===== src/rtl/rotary_level_ctrl.sv =====
// Quadrature rotary-encoder front end: synchroniser, per-channel debounce, detent FSM
// and a bounded level register. Define ROTARY_ACCEL_EN to enable fast-spin acceleration.
module rotary_level_ctrl #(
    parameter int WIDTH           = 4,
    parameter int MIN_LEVEL       = 9,
    parameter int MAX_LEVEL       = 14,
    parameter int RESET_LEVEL     = 13,
    parameter int DEBOUNCE_CYCLES = 4,
    parameter int WRAP            = 0
`ifdef ROTARY_ACCEL_EN
    ,
    parameter int ACCEL_WINDOW    = 1_000_000,
    parameter int ACCEL_STEP      = 2
`endif
) (
    input  logic             clk,
    input  logic             reset,
    input  logic             rotary_inc_a,
    input  logic             rotary_inc_b,
    input  logic             load,
    input  logic [WIDTH-1:0] load_level,
    output logic [WIDTH-1:0] level,
    output logic             inc_pulse,
    output logic             dec_pulse,
    output logic             at_min,
    output logic             at_max
);

    typedef enum logic [2:0] {
        S_IDLE,
        S_A,
        S_AB_A,
        S_BA,
        S_B,
        S_AB_B,
        S_AB
    } state_t;

    localparam logic [WIDTH:0] MIN_X = (WIDTH+1)'(MIN_LEVEL);
    localparam logic [WIDTH:0] MAX_X = (WIDTH+1)'(MAX_LEVEL);

    // Channel vectors are packed as {a, b}.
    logic [1:0] sync_1, sync_2, filt;
    state_t     state, state_next;
    logic       inc_evt, dec_evt;
    logic [WIDTH:0] step, lvl_x, load_x, lvl_nx;

    // NOTE: sequential state uses non-blocking assignments so every flop samples pre-edge values.
    always_ff @(posedge clk or posedge reset) begin
        if (reset) begin
            sync_1 <= '0;
            sync_2 <= '0;
        end else begin
            sync_1 <= {rotary_inc_a, rotary_inc_b};
            sync_2 <= sync_1;
        end
    end

    generate
        if (DEBOUNCE_CYCLES == 0) begin : g_bypass
            assign filt = sync_2;
        end else begin : g_debounce
            localparam int CW = $clog2(DEBOUNCE_CYCLES + 1);
            for (genvar ch = 0; ch < 2; ch++) begin : g_ch
                logic [CW-1:0] cnt;
                logic          f;
                always_ff @(posedge clk or posedge reset) begin
                    if (reset) begin
                        cnt <= '0;
                        f   <= 1'b0;
                    end else if (sync_2[ch] == f) begin
                        cnt <= '0;
                    end else if (int'(cnt) + 1 >= DEBOUNCE_CYCLES) begin
                        f   <= sync_2[ch];
                        cnt <= '0;
                    end else begin
                        cnt <= cnt + 1'b1;
                    end
                end
                assign filt[ch] = f;
            end
        end
    endgenerate

    always_ff @(posedge clk or posedge reset) begin
        if (reset) state <= S_IDLE;
        else       state <= state_next;
    end

    // NOTE: every always_comb output gets a default first so no path can infer a latch.
    always_comb begin
        state_next = state;
        inc_evt    = 1'b0;
        dec_evt    = 1'b0;
        case (state)
            S_IDLE: begin
                if (filt[1])      state_next = S_A;
                else if (filt[0]) state_next = S_B;
            end
            S_A: begin
                case (filt)
                    2'b00:   state_next = S_IDLE;
                    2'b10:   state_next = S_A;
                    default: state_next = S_AB_A;
                endcase
            end
            S_AB_A: begin
                case (filt)
                    2'b10:   state_next = S_A;
                    2'b01:   state_next = S_BA;
                    2'b11:   state_next = S_AB_A;
                    default: begin state_next = S_IDLE; dec_evt = 1'b1; end
                endcase
            end
            S_BA: begin
                if (filt[1])            state_next = S_AB_A;
                else if (filt == 2'b00) begin state_next = S_IDLE; dec_evt = 1'b1; end
            end
            S_B: begin
                case (filt)
                    2'b00:   state_next = S_IDLE;
                    2'b01:   state_next = S_B;
                    default: state_next = S_AB_B;
                endcase
            end
            S_AB_B: begin
                case (filt)
                    2'b01:   state_next = S_B;
                    2'b10:   state_next = S_AB;
                    2'b11:   state_next = S_AB_B;
                    default: begin state_next = S_IDLE; inc_evt = 1'b1; end
                endcase
            end
            S_AB: begin
                if (filt[0])            state_next = S_AB_B;
                else if (filt == 2'b00) begin state_next = S_IDLE; inc_evt = 1'b1; end
            end
            default: state_next = S_IDLE;
        endcase
    end

`ifdef ROTARY_ACCEL_EN
    localparam int GAP_W = $clog2(ACCEL_WINDOW + 1);
    localparam logic [GAP_W-1:0] GAP_SAT = GAP_W'(ACCEL_WINDOW);
    logic [GAP_W-1:0] gap;

    // Starts saturated so the first detent after reset is a single step.
    always_ff @(posedge clk or posedge reset) begin
        if (reset)                 gap <= GAP_SAT;
        else if (inc_evt | dec_evt) gap <= '0;
        else if (gap != GAP_SAT)   gap <= gap + 1'b1;
    end

    assign step = (int'(gap) < ACCEL_WINDOW) ? (WIDTH+1)'(ACCEL_STEP) : (WIDTH+1)'(1);
`else
    assign step = (WIDTH+1)'(1);
`endif

    // One extra bit keeps level +/- step from wrapping before the bound clamp.
    always_comb begin
        lvl_x  = {1'b0, level};
        load_x = {1'b0, load_level};
        lvl_nx = lvl_x;
        if (load) begin
            if (load_x < MIN_X)      lvl_nx = MIN_X;
            else if (load_x > MAX_X) lvl_nx = MAX_X;
            else                     lvl_nx = load_x;
        end else if (inc_evt) begin
            if (lvl_x == MAX_X)             lvl_nx = (WRAP != 0) ? MIN_X : MAX_X;
            else if (lvl_x + step > MAX_X)  lvl_nx = MAX_X;
            else                            lvl_nx = lvl_x + step;
        end else if (dec_evt) begin
            if (lvl_x == MIN_X)             lvl_nx = (WRAP != 0) ? MAX_X : MIN_X;
            else if (lvl_x < MIN_X + step)  lvl_nx = MIN_X;
            else                            lvl_nx = lvl_x - step;
        end
    end

    always_ff @(posedge clk or posedge reset) begin
        if (reset) begin
            level     <= WIDTH'(RESET_LEVEL);
            inc_pulse <= 1'b0;
            dec_pulse <= 1'b0;
        end else begin
            level     <= lvl_nx[WIDTH-1:0];
            inc_pulse <= inc_evt;
            dec_pulse <= dec_evt;
        end
    end

    assign at_min = (level == WIDTH'(MIN_LEVEL));
    assign at_max = (level == WIDTH'(MAX_LEVEL));

endmodule


===== config.mk =====
export PLATFORM = asap7
export DESIGN_NAME = rotary_level_ctrl
export DESIGN_NICKNAME = d
export VERILOG_FILES = /design/src/rtl/rotary_level_ctrl.sv
export SDC_FILE = /design/constraint.sdc
export NUM_CORES = 1
export LEC_CHECK = 0
export BUFFER_PORTS_ARGS = -buffer_cell BUFx4_ASAP7_75t_R
export CORE_MARGIN = 1
export CORE_UTILIZATION = 53
export CORNER = BC
export CTS_BUF_LIST = BUFx16f_ASAP7_75t_R
export DETAILED_ROUTE_END_ITERATION = 10
export PLACE_DENSITY = 0.76
export SLEW_MARGIN = 20
export SYNTH_ARGS = -nofsm -noshare
export SYNTH_HDL_FRONTEND = slang
export SYNTH_SLANG_ARGS = --single-unit

===== constraint.sdc =====
# times in ps, capacitances in fF
create_clock -name clk -period 200 [get_ports clk]
set_clock_uncertainty 5 [all_clocks]
set_input_delay 10 -clock clk [delete_from_list [all_inputs] [get_ports clk]]
set_output_delay 10 -clock clk [all_outputs]
set_load 10 [all_outputs]

==> flow_summary.toml, run 1 <==
[synth]
syn_inst = 111
yosys_warnings = 1
synth_top_cell_by_area = "DFFASRHQNx1"
synth_area_per_cell_um2 = 0.140
synthesis.area_um2 = 15.5
synth_area_leaders = "DFFASRHQNx1 (46%), INVx1 (5.4%), AO21x1 (5.1%)"
ys_seq_elements = 19
synth_cell_type_count = 25
yosys.area.top_type_share = 0.465
ys_seq_area_frac = 0.465

[place]
gp_congestion = 0.488
port_buffers = 16
place_hpwl_um = 211

[cts]
cts_root_buffer = "BUFx16f"
numCtsBuffers = 3
cts_setup_buffers = 0
htree_num_levels = 1
clk_pin_slew_ps = 9
cts.path.max_buffers = 2
clk_latency_ps = 28
clock_sinks = 19
cts_tree = "done"

[worst_setup_path]
crit_path_end_kind = "flop"
arrival_ps = 192
cp_slowest_cell = "DFFASRHQNx1"
crit_path_max_incr_delay_ps = 50
required_ps = 210
start_kind = "flop"
crit_chain = "INVx1, AND4x1, OR3x1, AND2x2, AO32x1"
crit_fanout = 8
path_class = "reg -> reg"

[detailed_routing]
wl_m4_um = 18
wl_m3_um = 140
ant_nets = 0
routed_via_density = 5.79
drtIter0Drc = 8
drt_wl_total_um = 267
drcViolationCount = 0
routedWlPerCell_um = 1.40
drt_first_pass_iters = 3
num_vias = 1106
wl_m2_um = 101

[timing]
finalSetupViolCount = 0
max_freq_ghz = 5.48
drv_slew = 0
finalCritPeriodShare = 0.913
hold_viol = 0
setup_tns_ps = 0
holdWs_ps = 4.84
min_period_ps = 183
relSlewSlack = 0.798
rsz0062_at_grt = "no"
worstMarginPinSlew_ps = 64.7

[flow_run]
drv_cap = 0

[floorplanning]
initial_core_util = 0.565
fp.dieW_um = 7.41
fp.dieH_um = 7.41
die-area_um2 = 54.9
core-area_um2 = 27.4
num_io_pins = 17
num_rows = 19

[power_and_ir_drop]
ir_worst_vdd_uv = 26700
leakage_uw = 0.0104
power_density_nw_per_um2 = 41600

[final_layout]
fillers = 147
seq_area_um2 = 7.20
layout_common_cells = "INVx1 (19), DFFASRHQNx1 (19), TIEHIx1 (19)"
nNetsFinal = 163
drive_gt1_frac = 0.340
antennaDiodeCount = 0
syn_to_final_growth_pct = 30.3
multi_input_area_um2 = 6.68

[global_routing]
overflow = 0
grt_pass1_vias = 1080
grt_pass1_wl_um = 467
grt_max_degree = 12
grt_util_all_layers = 0.0687

[worst_hold_path]
hold_path.class = "in -> reg"

[status]
outcome = "finished, final reports clean"
cells by family (layout without fill, tap and decap cells):
family,count (synthesis),after routing,share of synthesized area
adder cells (fa/ha/maj),2,2,0.0169
AND/OR/NAND/NOR,33,33,0.190
buffers and inverters,26,50,0.102
other,1,19,0.00282
flip-flops,19,19,0.465
XOR/XNOR,5,5,0.0527
AO/OA/AOI/OAI,25,25,0.171
where the power goes:
group	internal [µW]	switching [µW]
clock network	138	57.9
registers	189	48.2
logic	204	202
cell usage after synthesis (all sizes together):
cell type   n
AND2        7
OR2         1
BUF         7
AOI21       4
OA22        1
TIEHI       1
NOR2        8
MAJ         2
NAND2       4
OR3         5
DFFASRHQN  19
AO21        9
INV        19
AO221       1
OR4         1
OA211       2
OA21        4
AND3        4
AO32        3
OAI21       1
AND4        3
XOR2        5
final timing paths:
check                             start   endpoint  slack, ps  cells past startpoint
setup / recovery               state[2]   level[1]         17                      5
hold / removal             rotary_inc_a  sync_1[1]          5                      3
setup reg to reg               state[2]   level[1]         17                      5
hold reg to reg               sync_1[1]  sync_2[1]         27                      1
max in group asynchronous         reset  dec_pulse        135                      4
min in group asynchronous         reset  sync_1[0]          7                      3
timing repair:
| action | CTS | global route |
|---|---|---|
| resized for setup | 0 | 0 |
| setup endpoints to repair | 0 | 0 |
| hold buffers | 5 | 0 |
| hold endpoints to repair | 7 | 0 |
layout make-up:
cell class / count / area share
Clock buffer: 3 / 0.0477
Clock inverter: 1 / 0.00289
Inverter: 19 / 0.0412
Multi-Input combinational cell: 65 / 0.331
Sequential cell: 19 / 0.357
Tap cell: 38 / 0.0549
Tie cell: 19 / 0.0412
Timing Repair Buffer: 27 / 0.125
metal layers:
| layer | vias to the layer above | global-route usage | share of wire |
|---|---|---|---|
| M7 | - | 0 | 0 |
| M6 | 0 | 0 | 0 |
| M5 | 0 | 0.0188 | 0.026 |
| M4 | 17 | 0.0215 | 0.067 |
| M3 | 55 | 0.147 | 0.52 |
| M2 | 611 | 0.148 | 0.38 |
| M1 | 423 | - | - |
registers in the layout (all words and copies together), names as in the netlist:
name,count
g_debounce.g_ch.cnt,4
level,4
state,3
g_debounce.g_ch.f,2
sync_1,2
sync_2,2
dec_pulse,1
inc_pulse,1
worst max-delay path: cells and delay by family, from the launching register on:
kind,cells,cell delay (ps)
AO/OA/AOI/OAI,1,17
buffers and inverters,1,14
flip-flops,1,50
AND/OR/NAND/NOR,3,81
stage by stage:
stage / util / setup slack [ps] / cells / cell area [µm²] / total power [µW]
floorplan: - / 22.3 / 129 / 16.3 / 586
global placement: 0.686 / 22.5 / 182 / 18.8 / 635
detailed placement: 0.686 / 20.6 / 182 / 18.8 / 641
CTS: 0.736 / 19.7 / 191 / 20.2 / 841
global route: 0.736 / 15.0 / 191 / 20.2 / 863
finish: 0.736 / 17.4 / 191 / 20.2 / 840
(Power assumes the default switching activity.)
==> run 2: changes to the inputs <==
--- a/config.mk
+++ b/config.mk
@@ -11,6 +11,7 @@
 export CORNER = BC
 export CTS_BUF_LIST = BUFx16f_ASAP7_75t_R
 export DETAILED_ROUTE_END_ITERATION = 10
+export MAX_ROUTING_LAYER = M5
 export PLACE_DENSITY = 0.76
 export SLEW_MARGIN = 20
 export SYNTH_ARGS = -nofsm -noshare
==> run 2 against run 1 <==
Against the previous run: worst setup slack improved by 1.5 ps; register-to-register slack is essentially flat; global-route usage increased by 2.2 points; via count shrank 4.3%; die area did not move; critical path type unchanged; largest cell class unchanged.
==> flow_summary.toml, run 2 (synthesized netlist as in run 1, its figures left out) <==
[status]
outcome = "finished, final reports clean"

[place]
dp_cells = 182
place_hpwl_um = 208
gp_congestion = 0.541
port_buffers = 16

[worst_hold_path]
hold_depth = 3
hp-start = "rotary_inc_a"
holdPathEnd = "sync_1[1]"
hold_path.class = "in -> reg"

[floorplanning]
initial_core_util = 0.565
num_rows = 19
num_io_pins = 17
core-area_um2 = 27.4
fp.dieW_um = 7.41
fp.dieH_um = 7.41
die-area_um2 = 54.9

[timing]
holdWs_ps = 4.99
drv_slew = 0
worstMarginPinSlew_ps = 63.3
finalSetupViolCount = 0
setup_tns_ps = 0
relSlewSlack = 0.802
rsz0062_at_grt = "no"
min_period_ps = 181
max_freq_ghz = 5.52
hold_viol = 0
finalCritPeriodShare = 0.905

[worst_setup_path]
r2r_cells = 5
rr_endpoint = "level[1]"
arrival_ps = 191
r2r-start = "state[0]"
crit_fanout = 8
startpoint = "state[0]"
path_class = "reg -> reg"
start_kind = "flop"
required_ps = 210
crit_path_end_kind = "flop"
timing.reg2reg.setup_slack_ps = 19

[global_routing]
grt_max_degree = 12
overflow = 0
grt_pass1_wl_um = 463
grt_pass1_vias = 1057
grt_util_all_layers = 0.0906

[detailed_routing]
routed_via_density = 5.54
drcViolationCount = 0
num_vias = 1058
ant_nets = 0
drt_wl_total_um = 262
drtIter0Drc = 6
drt_first_pass_iters = 4
routedWlPerCell_um = 1.37

[final_layout]
stdcell_count = 191
antennaDiodeCount = 0
drive_gt1_frac = 0.340
nNetsFinal = 163
layout_common_cells = "INVx1 (19), DFFASRHQNx1 (19), TIEHIx1 (19)"
syn_to_final_growth_pct = 30.3
top_regs = "g_debounce.g_ch.cnt: 4 flops, level: 4 flops, state: 3 flops"
post-route-util = 0.736

[cts]
clock_sinks = 19
cts_root_buffer = "BUFx16f"
numCtsBuffers = 3
cts_tree = "done"
clk_pin_slew_ps = 8
clk_latency_ps = 28
htree_num_levels = 1
cts.path.max_buffers = 2
cts_setup_buffers = 0

[power_and_ir_drop]
ir_worst_vdd_uv = 23200
leakage_uw = 0.0104
fin_total_pwr_uw = 838
power_density_nw_per_um2 = 41500

[flow_run]
drv_cap = 0
## run 2: cell counts in the layout (fill, tap and decap cells not counted)
Identical to the previous run, type by type.
## run 2: worst max-delay path, cell delays in order (launching register included)
cell,delay [ps]
DFFASRHQNx1,46
XOR2x1,17
AND4x1,43
OR3x1,23
AND2x2,16
AO32x1,17
## run 2: worst max path at each step
| stage | to | slack, ps | cells past startpoint |
|---|---|---|---|
| 3_5_place_dp | level[1] | 21 | 5 |
| 6_report | level[1] | 19 | 5 |
| 3_3_place_gp | level[1] | 23 | 5 |
| 2_1_floorplan | level[1] | 22 | 7 |
| 5_1_grt | level[1] | 14 | 5 |
| 4_1_cts | level[1] | 19 | 5 |
## run 2: metrics by stage
| step | worst slack (ps) | instance area [µm²] |
|---|---|---|
| 2_1_floorplan | 22.3 | 16.3 |
| 3_3_place_gp | 22.5 | 18.8 |
| 3_5_place_dp | 20.5 | 18.8 |
| 4_1_cts | 19.5 | 20.2 |
| 5_1_grt | 13.8 | 20.2 |
| 6_report | 18.9 | 20.2 |
## run 2: cell type report
class | instances | area (µm²)
clock inverters | 1 | 0.0583
repair buffers | 27 | 2.52
tie cells | 19 | 0.831
flip-flops and latches | 19 | 7.20
well taps | 38 | 1.11
clock buffers | 3 | 0.962
inverters | 19 | 0.831
multi-input cells | 65 | 6.68
fillers | 138 | 7.23
## run 2: routing by layer
| metal | track usage | vias up | routed length [µm] |
|---|---|---|---|
| M7 | - | - | 0 |
| M6 | - | 0 | 0 |
| M5 | 0.0318 | 0 | 13 |
| M4 | 0.0215 | 16 | 14 |
| M3 | 0.137 | 38 | 135 |
| M2 | 0.152 | 581 | 98 |
| M1 | - | 423 | - |
## run 2: repair_timing
item,in CTS,in global routing
resized for setup,0,0
hold endpoints to repair,7,0
hold buffers,5,0
## run 2: report_power, final
group	total [µW]	internal (µW)	switching, µW
clock network	195	138	56.9
logic	405	204	201
registers	238	190	48.2
